### src/rtl/fetch_buffer.sv
// fetch_buffer: in-order FIFO of {instruction, pc} pairs between fetch and decode.
// The optional same-cycle bypass from input to head is enabled by defining
// the macro FETCH_BUF_BYPASS_EN. When the macro is undefined, every instruction
// reaches the head one cycle after it is written.
// The control state (count and pointers) is reset. The storage entries are not reset.
`ifndef XLEN
`define XLEN 32
`endif

module fetch_buffer #(
  parameter int DEPTH = 2
) (
  input  logic                    clk,
  input  logic                    rst,
  input  logic                    in_valid,
  input  logic [`XLEN-1:0]        in_inst,
  input  logic [`XLEN-1:0]        in_pc,
  output logic                    in_ready,
  input  logic                    flush,
  output logic                    out_valid,
  output logic [`XLEN-1:0]        out_inst,
  output logic [`XLEN-1:0]        out_pc,
  input  logic                    out_ready,
  output logic [$clog2(DEPTH):0]  count
);

  localparam int PTR_W = $clog2(DEPTH);
  localparam int CNT_W = PTR_W + 1;
  localparam logic [CNT_W-1:0] FULL_C = CNT_W'(DEPTH);

  logic [`XLEN-1:0] inst_mem_q [DEPTH];
  logic [`XLEN-1:0] pc_mem_q   [DEPTH];

  logic [PTR_W-1:0] rd_ptr_q, rd_ptr_d;
  logic [PTR_W-1:0] wr_ptr_q, wr_ptr_d;
  logic [CNT_W-1:0] count_q, count_d;

  logic head_valid;
  logic bypass;
  logic push, pop;
  logic wr_en, rd_en;

  assign head_valid = (count_q != '0);

`ifdef FETCH_BUF_BYPASS_EN
  // An empty buffer passes the input directly to decode when decode can take it.
  assign bypass = !head_valid && in_valid && out_ready && !flush;
`else
  assign bypass = 1'b0;
`endif

  // Handshake and head presentation. Outputs are zero whenever nothing is valid.
  always_comb begin
    in_ready  = (count_q < FULL_C) && !flush;
    out_valid = (head_valid && !flush) || bypass;
    out_inst  = '0;
    out_pc    = '0;
    if (head_valid && !flush) begin
      out_inst = inst_mem_q[rd_ptr_q];
      out_pc   = pc_mem_q[rd_ptr_q];
    end else if (bypass) begin
      out_inst = in_inst;
      out_pc   = in_pc;
    end
    push  = in_valid && in_ready;
    pop   = out_valid && out_ready;
    // A bypassed instruction is consumed in flight. It touches neither the storage nor the pointers.
    wr_en = push && !bypass;
    rd_en = pop && !bypass;
  end

  // Next pointer and occupancy. Flush clears everything and drops this cycle's input.
  always_comb begin
    rd_ptr_d = rd_ptr_q;
    wr_ptr_d = wr_ptr_q;
    count_d  = count_q;
    if (flush) begin
      rd_ptr_d = '0;
      wr_ptr_d = '0;
      count_d  = '0;
    end else begin
      if (wr_en) wr_ptr_d = wr_ptr_q + PTR_W'(1);
      if (rd_en) rd_ptr_d = rd_ptr_q + PTR_W'(1);
      case ({wr_en, rd_en})
        2'b10:   count_d = count_q + CNT_W'(1);
        2'b01:   count_d = count_q - CNT_W'(1);
        default: count_d = count_q;
      endcase
    end
  end

  // Control registers. Reset takes priority over flush, push and pop.
  always_ff @(posedge clk) begin
    if (rst) begin
      rd_ptr_q <= '0;
      wr_ptr_q <= '0;
      count_q  <= '0;
    end else begin
      rd_ptr_q <= rd_ptr_d;
      wr_ptr_q <= wr_ptr_d;
      count_q  <= count_d;
    end
  end

  // Entry storage. It is written only at a free slot, because wr_en implies the buffer is not full.
  always_ff @(posedge clk) begin
    if (wr_en) begin
      inst_mem_q[wr_ptr_q] <= in_inst;
      pc_mem_q[wr_ptr_q]   <= in_pc;
    end
  end

  assign count = count_q;

endmodule

### config.mk
export PLATFORM = ihp-sg13g2
export DESIGN_NAME = fetch_buffer
export DESIGN_NICKNAME = d
export VERILOG_FILES = /design/src/rtl/fetch_buffer.sv
export SDC_FILE = /design/constraint.sdc
export NUM_CORES = 1
export LEC_CHECK = 0
export ABC_CLOCK_PERIOD_IN_PS = 1800
export BUFFER_PORTS_ARGS = -buffer_cell sg13g2_buf_4
export CORE_MARGIN = 20
export CORE_UTILIZATION = 30
export CTS_CLUSTER_DIAMETER = 200
export DETAILED_ROUTE_END_ITERATION = 7
export PLACE_DENSITY = 0.57
export SLEW_MARGIN = 5
export SYNTH_ARGS = -nofsm -noshare
export SYNTH_HDL_FRONTEND = slang
export SYNTH_SLANG_ARGS = --single-unit
### constraint.sdc
create_clock -name clk -period 1.8 [get_ports clk]
set_input_delay 0.09 -clock clk [delete_from_list [all_inputs] [get_ports clk]]
set_output_delay 0.09 -clock clk [all_outputs]
set_load 0.1 [all_outputs]
---- Yosys cells after proc, flatten, opt, wreduce, memory -nomap -nowiden ----
Memory sizes are Yosys's and may differ from the RTL's. A register that Yosys moved wholly into a read port is not among the register bits.
Cells that the tools add are included.
storage, ports and cells
  flip-flop bits (word level) ............. 4
  bits in latches ......................... 0
  bits in writable memories ............... 128
  memory bits (read-only) ................. 0
  input bits .............................. 69
  output and inout port bits .............. 68
  memories ................................ 2
cells by class
  add/sub/neg operators ................... 4
  $mul .................................... 0
  div/mod/pow operators ................... 0
  magnitude comparators ................... 1
  equal/unequal tests ..................... 2
  shift operators ......................... 0
  multiplexer cells ....................... 9
  bitwise logic cells ..................... 0
  reductions and logical operators ........ 8
memory list
  name        depth  width  read ports  clocked after memory_dff  write ports  line  source
  inst_mem_q  2      32     1           1                         1            31    logic [`XLEN-1:0] inst_mem_q [DEPTH];
  pc_mem_q    2      32     1           1                         1            32    logic [`XLEN-1:0] pc_mem_q [DEPTH];
operators with widths
  cell                   number
  $mux W32               2
  $mux W1                6
  $logic_and A1 B1 Y1    4
  $pmux W2 S2            1
  $reduce_bool A2 Y1     2
  $add A1 B1 Y1 const B  2
  $add A2 B1 Y2 const B  1
  $eq A2 B1 Y1 const B   1
  $eq A2 B2 Y1 const B   1
  $lt A2 B2 Y1 const B   1
  $reduce_or A2 Y1       1
  $sub A2 B1 Y2 const B  1
  $logic_not A1 Y1       1

---- Longest topological paths before layout ----
Gate-level depths: netlist of run 1.
  depth after elaboration ................. 5
  depth in mapped cells ................... 6
  gate-level depth less buffers ........... 3

---- Worst setup path before layout of run 1 ----
No wires, ideal clock.
  path kind ............................... reg-to-output
  start ................................... register count_q[1] (netlist: count[1])
  end ..................................... output port out_inst[0]
  data arrival time ....................... 1,552 ps
  slack ................................... 158 ps
  stages on the path, launching flop included .. 6
  buffers on the path ..................... 3
  cell sequence ........................... dfrbpq_1 -> o21ai_1 -> buf_1 -> buf_2 -> buf_2 -> nor2_1
between the ends
  word-level cells in the longest chain between the ends .. 3
RTL lines
  what                    line  source
  from (decl)             36    logic [CNT_W-1:0] count_q, count_d;
  from (signal assigned)  101   count_q <= count_d;
  $reduce_bool A2 Y1      43    assign head_valid = (count_q != '0);
  $logic_and A1 B1 Y1     58    if (head_valid && !flush) begin
  $mux W32                58
  to (decl)               21    output logic [`XLEN-1:0] out_inst,
Every way passes these cells.

==> flow_metrics.py, run 1 <==
metrics = {
    "synth": {
        "seq_area_frac_synth_pct": 56.78,
        "synth_area_sq_mm": 0.01147,
        "synth-seq-cells": 133,
        "synthCells": 514,
        "synth_area_per_cell_sq_um": 22.32,
        "ys_warn_count": 1,
        "yosysUniqueCellTypes": 19,
    },
    "timing": {
        "finalSetupTns_ps": 0,
        "clock_skew_ps": 5.833,
        "finalCriticalPeriod_ps": 1596,
        "slew_viol_final": 0,
        "setup_ws_ps": 204.3,
        "worstMarginPinSlew_ps": 261.4,
        "slew-limit-headroom_pct": 89.57,
        "finalSetupViolCount": 0,
        "max_freq_ghz": 0.6267,
        "rsz0062_at_grt": "false",
        "drv_fanout": 1,
        "fin_crit_sh_pct": 88.65,
        "hold_viol": 0,
    },
    "critical_path": {
        "r2r_end": "count[1]",
        "critPathKind": "reg -> out",
        "worst_setup_path_start_kind": "flip-flop",
        "reg2regPathDepth": 5,
        "reg2reg_slack_ps": 340,
        "path_max_fanout": 8,
        "cp-endpoint": "out_pc[20]",
        "required_ps": 1710,
        "worstPathArrival_ps": 1510,
        "r2r_start": "count[0]",
        "end_kind": "output pin",
    },
    "floorplan": {
        "initial_utilization_pct": 30.47,
        "core_area_sq_mm": 0.03766,
        "tap_cells": 0,
        "std_cell_rows": 51,
        "die_w_um": 235.6,
        "die_h_um": 235.6,
        "die_area_sq_mm": 0.05549,
        "io_pins": 137,
    },
    "final_layout": {
        "register_area_sq_mm": 0.006516,
        "syn2layout_area_growth_pct": 47.00,
        "final.fill_count": 2199,
        "num_antenna_cells": 0,
        "final_common_cell": "buf_4",
        "layout_common_cells": "buf_4 (136), dfrbpq_1 (133), tiehi (133)",
        "drive_gt1_share_pct": 20.98,
        "multi_input_area_sq_mm": 0.004162,
        "final_nets": 1005,
    },
    "clock_network": {
        "cts_max_level": 5,
        "clock_latency_ps": 360,
        "postCtsSetupBuffers": 0,
        "cts_made_buffers": 49,
        "path_clk_slew_ps": 30,
        "cts_tree": "built",
        "root_buffer": "buf_8",
        "post_cts_resized": 0,
        "cts_hold_buf": 69,
        "clock_path_buffers": 3,
        "clock_sinks": 133,
    },
    "power": {
        "switching_share_pct": 17.54,
        "peakVddDrop_uv": 7947,
        "p_seq_share_pct": 51.0,
        "clockPowerShare_pct": 38.0,
        "p_int_mw": 8.075,
        "switchingPower_mw": 1.718,
        "leakage_nw": 1446,
        "p_per_area_mw_per_mm2": 580.7,
        "power_frac_comb_pct": 11.0,
    },
    "drt": {
        "wl_per_cell_um": 23.54,
        "vias": 4493,
        "ant_nets": 0,
        "drtIter0Drc": 87,
        "drc": 0,
        "routed_wl_mm": 22.11,
        "first_pass_iters": 4,
        "via_per_inst": 4.785,
    },
    "placed_design": {
        "hpwl_mm": 16.74,
        "dpl_worst_slack_ps": 492.3,
        "gp_congestion": 0.5288,
        "io_buffer_count": 136,
    },
    "grt": {
        "antenna_found_initial": 0,
        "overflow": 0,
        "grt_pass1_vias": 5067,
        "grt_max_degree": 17,
        "gr-usage-all-layers_pct": 5.334,
        "grt_first_pass_wirelength_mm": 33.63,
    },
    "run": {
        "max-cap-violations": 0,
    },
    "outcome": {
        "status": "complete, but fails checks",
        "violations": "fanout limit",
    },
    "min_path": {
        "hp-class": "in -> reg",
    },
}
state kept, by name, indices dropped and copies added, names as in the netlist, named ones only:
register    flops
inst_mem_q     64
pc_mem_q       64
count           2
rd_ptr_q        1
wr_ptr_q        1
logic make-up after synthesis:
family,synth area share [%]
xor gates and xnor gates,0.2530
muxes,20.40
AOI/OAI and AO/OA,5.471
DFF,56.78
buffers and inverters,6.879
other,0.06325
and+or+nand+nor,10.15
synth_stat cells:
| cell type | count | area (sq um) |
|---|---|---|
| nor3_2 | 2 | 32.66 |
| xnor2_1 | 1 | 14.52 |
| a21oi_1 | 65 | 589.7 |
| buf_1 | 15 | 108.9 |
| nand2b_1 | 1 | 9.072 |
| buf_8 | 2 | 47.17 |
| or2_1 | 1 | 9.072 |
| a22oi_1 | 1 | 10.85 |
| buf_16 | 12 | 544.3 |
| mux2_1 | 129 | 2341 |
| o21ai_1 | 3 | 27.22 |
| nand2b_2 | 1 | 14.52 |
| nor2b_1 | 66 | 598.8 |
| dfrbpq_1 | 133 | 6516 |
| inv_1 | 3 | 16.33 |
| xor2_1 | 1 | 14.52 |
| nor2_1 | 69 | 500.8 |
| tiehi | 1 | 7.258 |
| buf_2 | 8 | 72.58 |
cell type report:
| class | instances | share of cell area, % |
|---|---|---|
| sequential | 133 | 38.63 |
| multi-input combinational | 340 | 24.68 |
| inverter | 3 | 0.09682 |
| clock buffer | 49 | 8.918 |
| timing repair buffer | 276 | 21.79 |
| clock inverter | 5 | 0.1614 |
| tie | 133 | 5.723 |
metrics by stage:
step                util [%]  total power [mW]  cells  hold WS [ps]  instance area [sq um]
finish                 44.78             9.794    939         55.38                  16870
global route           44.78             10.16    939         48.71                  16870
CTS                    44.78             9.880    939         26.57                  16870
detailed placement     37.73             6.015    816         289.8                  14210
global placement       37.73             6.005    816         289.9                  14210
floorplan                  -             5.737    646         218.4                  12430
how the worst min path moves through the flow:
| stage | startpoint | endpoint | slack, ps | cells after the start |
|---|---|---|---|---|
| 2_1_floorplan | in_valid | count[1] | 220 | 2 |
| 4_1_cts | flush | count[0] | 30 | 3 |
| 6_report | flush | count[0] | 60 | 3 |
| 5_1_grt | flush | rd_ptr_q | 50 | 3 |
| 3_3_place_gp | in_pc[20] | pc_mem_q[0][20] | 290 | 2 |
| 3_5_place_dp | in_pc[9] | pc_mem_q[1][9] | 290 | 2 |
per-layer routing:
layer	global-route usage [%]	wire length (um)	up-vias
Metal5	0	0	-
Metal1	-	-	2567
Metal3	9.532	10790	4
Metal4	0	23	0
Metal2	12.03	11290	1922
worst max-delay path, cell delays in order (launching register included):
cell	delay (ps)
dfrbpq_1	290
buf_8	150
buf_1	170
buf_1	170
a21oi_1	90
nor2_1	90
buf_4	190
power groups by stage:
stage	Combinational, mW	Sequential (mW)	Clock [mW]
finish	1.08	4.99	3.72
global route	1.18	5.05	3.93
CTS	1.09	5.00	3.79
detailed placement	0.991	5.02	0
global placement	0.985	5.02	0
floorplan	0.784	4.95	0
Note: power is estimated with default switching activity, not from simulation.
==> run 2, diff against run 1 <==
--- a/config.mk
+++ b/config.mk
@@ -11,7 +11,8 @@
 export CORE_UTILIZATION = 30
 export CTS_CLUSTER_DIAMETER = 200
 export DETAILED_ROUTE_END_ITERATION = 7
-export PLACE_DENSITY = 0.57
+export GPL_TIMING_DRIVEN = 0
+export PLACE_DENSITY_LB_ADDON = 0.1
 export SLEW_MARGIN = 5
 export SYNTH_ARGS = -nofsm -noshare
 export SYNTH_HDL_FRONTEND = slang
==> run 2 against run 1 <==
The flow still finishes with violations (fanout limit). Sequential power about the same. Sequential cell count did not move. Die area stayed put. Global-route usage grew 0.89 points. Power up 0.67%. Non-clock buffer count shrank 2. Core utilization up 1.3 points. Clock power about the same. Largest power group unchanged.
==> flow_metrics.py, run 2 (same netlist as run 1, synthesis figures left out) <==
metrics = {
    "drt": {
        "ant_nets": 0,
        "via_per_inst": 4.926,
        "wl_per_cell_um": 26.99,
        "wl_metal4_um": 52,
        "vias": 4616,
        "first_pass_iters": 4,
        "metal3WireLength_mm": 11.99,
        "drc": 0,
        "routed_wl_mm": 25.29,
        "wl_metal2_mm": 13.24,
        "drtIter0Drc": 134,
    },
    "final_layout": {
        "multi_input_area_sq_mm": 0.004166,
        "final_nets": 1003,
        "register_area_sq_mm": 0.006516,
        "drive_gt1_share_pct": 24.12,
        "syn2layout_area_growth_pct": 51.42,
        "layout_common_cells": "dfrbpq_1 (133), tiehi (133), buf_4 (131)",
        "final.fill_count": 2160,
        "fin_util_pct": 46.13,
        "final_cells": 937,
        "num_antenna_cells": 0,
    },
    "critical_path": {
        "required_ps": 1710,
        "path_max_fanout": 8,
        "cp_top_family": "buffers and inverters",
        "slowest_delay_ps": 260,
        "end_kind": "output pin",
        "critPathBufInv": 6,
        "crit_chain": "o21ai_1 > buf_1 > buf_2 > buf_4 > buf_2 > buf_2 > nor2_1 > buf_8",
        "worstPathArrival_ps": 1560,
        "critPathKind": "reg -> out",
        "crit_top_cell": "buf_2",
        "worst_setup_path_start_kind": "flip-flop",
        "cp_slowest_cell": "dfrbpq_1",
    },
    "run": {
        "max-cap-violations": 0,
    },
    "min_path": {
        "hp-class": "in -> reg",
    },
    "floorplan": {
        "initial_utilization_pct": 30.47,
        "std_cell_rows": 51,
        "io_pins": 137,
        "die_h_um": 235.6,
        "die_w_um": 235.6,
        "die_area_sq_mm": 0.05549,
        "core_area_sq_mm": 0.03766,
        "tap_cells": 0,
    },
    "power": {
        "peakVddDrop_uv": 5415,
        "p_per_area_mw_per_mm2": 567.5,
        "leakage_nw": 1433,
    },
    "clock_network": {
        "cts_made_buffers": 49,
        "cts_max_level": 5,
        "cts_tree": "built",
        "root_buffer": "buf_8",
        "clock_latency_ps": 360,
        "clock_sinks": 133,
        "clock_path_buffers": 3,
        "path_clk_slew_ps": 30,
    },
    "grt": {
        "grt_first_pass_wirelength_mm": 38.95,
        "grt_pass1_vias": 5424,
        "grt_max_degree": 17,
        "gr-usage-all-layers_pct": 6.224,
        "antenna_found_initial": 0,
        "overflow": 0,
    },
    "timing": {
        "finalSetupTns_ps": 0,
        "setup_ws_ps": 149.2,
        "slew-limit-headroom_pct": 88.06,
        "clock_skew_ps": 5.548,
        "worstMarginPinSlew_ps": 299.3,
        "hold_viol": 0,
        "rsz0062_at_grt": "false",
        "finalSetupViolCount": 0,
        "finalCriticalPeriod_ps": 1651,
        "slew_viol_final": 0,
        "fin_crit_sh_pct": 91.71,
        "max_freq_ghz": 0.6058,
        "drv_fanout": 1,
    },
    "placed_design": {
        "hpwl_mm": 19.73,
        "dpl_worst_slack_ps": -189.9,
        "io_buffer_count": 136,
        "dp.cells": 817,
        "gp_congestion": 0.5303,
    },
    "outcome": {
        "status": "complete, but fails checks",
        "violations": "fanout limit",
    },
}
## run 2: cell types whose count changed in the layout (fill, tap and decap cells not counted)
cell,delta
buf_2,+15
nor2_1,-1
nor2_2,+1
buf_4,-5
buf_1,-27
buf_16,+12
dlygate4sd3_1,-3
buf_8,+6
## run 2: path summary, 6_finish.rpt
check | start | endpoint | slack (ps) | cells after the start
setup / recovery | count[1] | out_inst[10] | 150 | 8
hold reg to reg | pc_mem_q[0][28] | pc_mem_q[0][28] | 310 | 1
hold / removal | out_ready | rd_ptr_q | 20 | 4
setup reg to reg | count[1] | inst_mem_q[1][20] | 160 | 7
## run 2: cell type report
type / count / area share, %
multi-input combinational: 340 / 23.98
clock buffer: 49 / 8.657
tie: 133 / 5.556
clock inverter: 5 / 0.1566
timing repair buffer: 237 / 19.61
sequential: 133 / 37.50
inverter: 3 / 0.09398
buffer: 37 / 4.449
## run 2: per-stage QoR
stage | power (mW) | area [sq um] | hold slack (ps)
after floorplan | 5.737 | 12430 | 218.4
after global placement | 6.004 | 14410 | 288.2
after detailed placement | 6.069 | 14660 | 289.0
after CTS | 9.936 | 17310 | 2.338
after global routing | 10.22 | 17370 | 32.13
final | 9.860 | 17370 | 19.83
## run 2: worst register-to-register path, delay by kind of cell, from the launching register on
kind,cells,stage delay [ps]
buffers and inverters,4,750
and+or+nand+nor,2,300
DFF,1,240
muxes,1,230
## run 2: power breakdown
part,switching [mW],internal (mW)
combinational,0.456,0.682
sequential,0.199,4.79
clock,1.09,2.64
total,1.74,8.11
## run 2: timing repair
| action | 4_1_cts | 5_1_grt |
|---|---|---|
| hold buffers | 66 | 0 |
| setup buffers | 0 | 0 |
| gates resized for setup | 12 | 13 |
| pin swaps | 0 | 0 |
| hold endpoints to repair | 131 | 0 |
| endpoints found under the setup margin | 122 | 52 |
## run 2: routing by layer
metal / global-route usage, % / share of wire [%] / vias up
Metal1: - / - / 2573
Metal2: 14.49 / 52 / 2033
Metal3: 10.77 / 47 / 10
Metal4: 0 / 0.21 / 0
Metal5: 0 / 0 / -
==> run 3, diff against run 2 <==
--- a/config.mk
+++ b/config.mk
@@ -8,7 +8,7 @@
 export ABC_CLOCK_PERIOD_IN_PS = 1800
 export BUFFER_PORTS_ARGS = -buffer_cell sg13g2_buf_4
 export CORE_MARGIN = 20
-export CORE_UTILIZATION = 30
+export CORE_UTILIZATION = 50
 export CTS_CLUSTER_DIAMETER = 200
 export DETAILED_ROUTE_END_ITERATION = 7
 export GPL_TIMING_DRIVEN = 0
==> run 3 against run 2 <==
The flow still finishes with violations (fanout limit). Core utilization rose by 32 points. Clock power barely moved. Worst hold slack worse by 0.59 ps. Via count rose by 1.8%. Largest power group unchanged. Routed wire length shrank 2.7%.
==> flow_metrics.py, run 3 (same netlist as run 1, synthesis figures left out) <==
metrics = {
    "clock_network": {
        "cts_tree": "built",
        "cts_max_level": 5,
        "root_buffer": "buf_8",
        "path_clk_slew_ps": 20,
        "postCtsSetupBuffers": 0,
        "clock_sinks": 133,
        "clock_path_buffers": 3,
        "cts_made_buffers": 49,
        "clock_latency_ps": 370,
    },
    "critical_path": {
        "slowest_delay_ps": 220,
        "critPathKind": "reg -> out",
        "cp_slowest_cell": "buf_1",
        "crit_chain": "buf_2 > buf_1 > buf_1 > buf_1 > nor2b_1 > a21oi_1 > nor2_1 > buf_4",
        "required_ps": 1710,
        "cp_top_family": "buffers and inverters",
        "critPathBufInv": 5,
        "path_max_fanout": 8,
        "crit_top_cell": "buf_1",
        "worstPathArrival_ps": 1570,
        "end_kind": "output pin",
        "worst_setup_path_start_kind": "flip-flop",
    },
    "power": {
        "total_power_mw": 9.880,
        "p_per_area_mw_per_mm2": 570.7,
        "switchingPower_mw": 1.768,
        "peakVddDrop_uv": 18730,
        "clockPowerShare_pct": 37.8,
        "leakage_nw": 493.7,
        "switching_share_pct": 17.90,
        "p_seq_share_pct": 50.7,
        "p_int_mw": 8.111,
        "power_frac_comb_pct": 11.5,
    },
    "floorplan": {
        "die_area_sq_mm": 0.03667,
        "initial_utilization_pct": 51.48,
        "tap_cells": 0,
        "die_w_um": 191.5,
        "core_area_sq_mm": 0.02229,
        "io_pins": 137,
        "std_cell_rows": 39,
        "die_h_um": 191.5,
    },
    "final_layout": {
        "final.fill_count": 862,
        "num_antenna_cells": 0,
        "final_common_cell": "buf_4",
        "syn2layout_area_growth_pct": 50.87,
        "drive_gt1_share_pct": 23.69,
        "final_nets": 1003,
        "fin_util_pct": 77.66,
        "layout_common_cells": "buf_4 (134), tiehi (133), dfrbpq_1 (132)",
        "stdcell_area_sq_mm": 0.01731,
    },
    "min_path": {
        "hp-class": "in -> reg",
    },
    "grt": {
        "overflow": 0,
        "grt_pass1_vias": 5300,
        "gr-usage-all-layers_pct": 9.118,
        "antenna_found_initial": 0,
        "grt_max_degree": 17,
        "grt_first_pass_wirelength_mm": 37.33,
    },
    "run": {
        "max-cap-violations": 0,
    },
    "timing": {
        "max_freq_ghz": 0.6012,
        "finalCriticalPeriod_ps": 1663,
        "slew_viol_final": 0,
        "worstMarginPinSlew_ps": 289.2,
        "hold_viol": 0,
        "drv_fanout": 1,
        "clock_skew_ps": 6.343,
        "slew-limit-headroom_pct": 88.47,
        "setup_ws_ps": 136.6,
        "whs_ps": 19.24,
        "finalSetupViolCount": 0,
        "fin_crit_sh_pct": 92.41,
        "rsz0062_at_grt": "false",
    },
    "placed_design": {
        "io_buffer_count": 136,
        "dpl-instance-area_sq_mm": 0.01466,
        "dpl_worst_slack_ps": -76.02,
        "hpwl_mm": 17.96,
        "gp_congestion": 0.5599,
    },
    "drt": {
        "ant_nets": 0,
        "first_pass_iters": 4,
        "routed_wl_mm": 24.59,
        "wl_per_cell_um": 26.25,
        "vias": 4697,
        "drtIter0Drc": 149,
        "via_per_inst": 5.013,
        "drc": 0,
    },
    "outcome": {
        "status": "complete, but fails checks",
        "violations": "fanout limit",
    },
}
==> run 3: final timing paths <==
path / startpoint / endpoint / slack, ps / cells past startpoint
setup / recovery: flip-flop / out_inst[10] / 140 / 8
hold reg to reg: pc_mem_q[0][31] / pc_mem_q[0][31] / 310 / 1
setup reg to reg: count[1] / inst_mem_q[1][15] / 200 / 7
hold / removal: out_ready / flip-flop / 20 / 4
==> run 3: layout make-up <==
type,instances,area (sq um),share of cell area (%)
Multi-Input combinational cell,340,4166,24.06
Clock buffer,49,1504,8.689
Tie cell,133,965.3,5.576
Buffer,37,772.9,4.465
Inverter,3,16.33,0.09433
Timing Repair Buffer,237,3342,19.31
Clock inverter,5,27.22,0.1572
Sequential cell,133,6517,37.65
==> run 3: stage by stage <==
| step | setup TNS [ps] | cells |
|---|---|---|
| after detailed placement | -2798 | 817 |
| after global routing | 0 | 937 |
| after global placement | 0 | 782 |
| after CTS | 0 | 937 |
| after floorplan | 0 | 646 |
| final | 0 | 937 |
==> run 3: power groups by stage <==
stage,combinational [mW],sequential (mW),clock [mW]
floorplan,0.784,4.95,0
global placement,0.987,5.00,0
detailed placement,1.03,5.04,0
CTS,1.13,5.01,3.75
global route,1.23,5.06,3.89
finish,1.14,5.01,3.73
==> run 3: worst reg2reg max path, stage delays in order (launching register included) <==
cell      delay (ps)
dfrbpq_2         230
nand2b_2         170
nor3_2           110
buf_8            110
buf_2            240
buf_16           140
buf_1            230
mux2_1           250
==> run 3: routing by layer <==
| layer | wire (um) | part of all wire (%) | track usage [%] | up-vias |
|---|---|---|---|---|
| Metal2 | 13820 | 56 | 23.65 | 2085 |
| Metal5 | 0 | 0 | 0 | - |
| Metal3 | 10390 | 42 | 13.86 | 41 |
| Metal4 | 377 | 1.5 | 0.1106 | 0 |
| Metal1 | - | - | - | 2571 |
==> run 3: timing repair <==
action                                  4_1_cts  5_1_grt
pin swaps                                     0        0
resized for setup                             6        8
endpoints found under the setup margin       92       41
hold endpoints to repair                    131        0
gates cloned                                  0        0
hold buffers                                 66        0
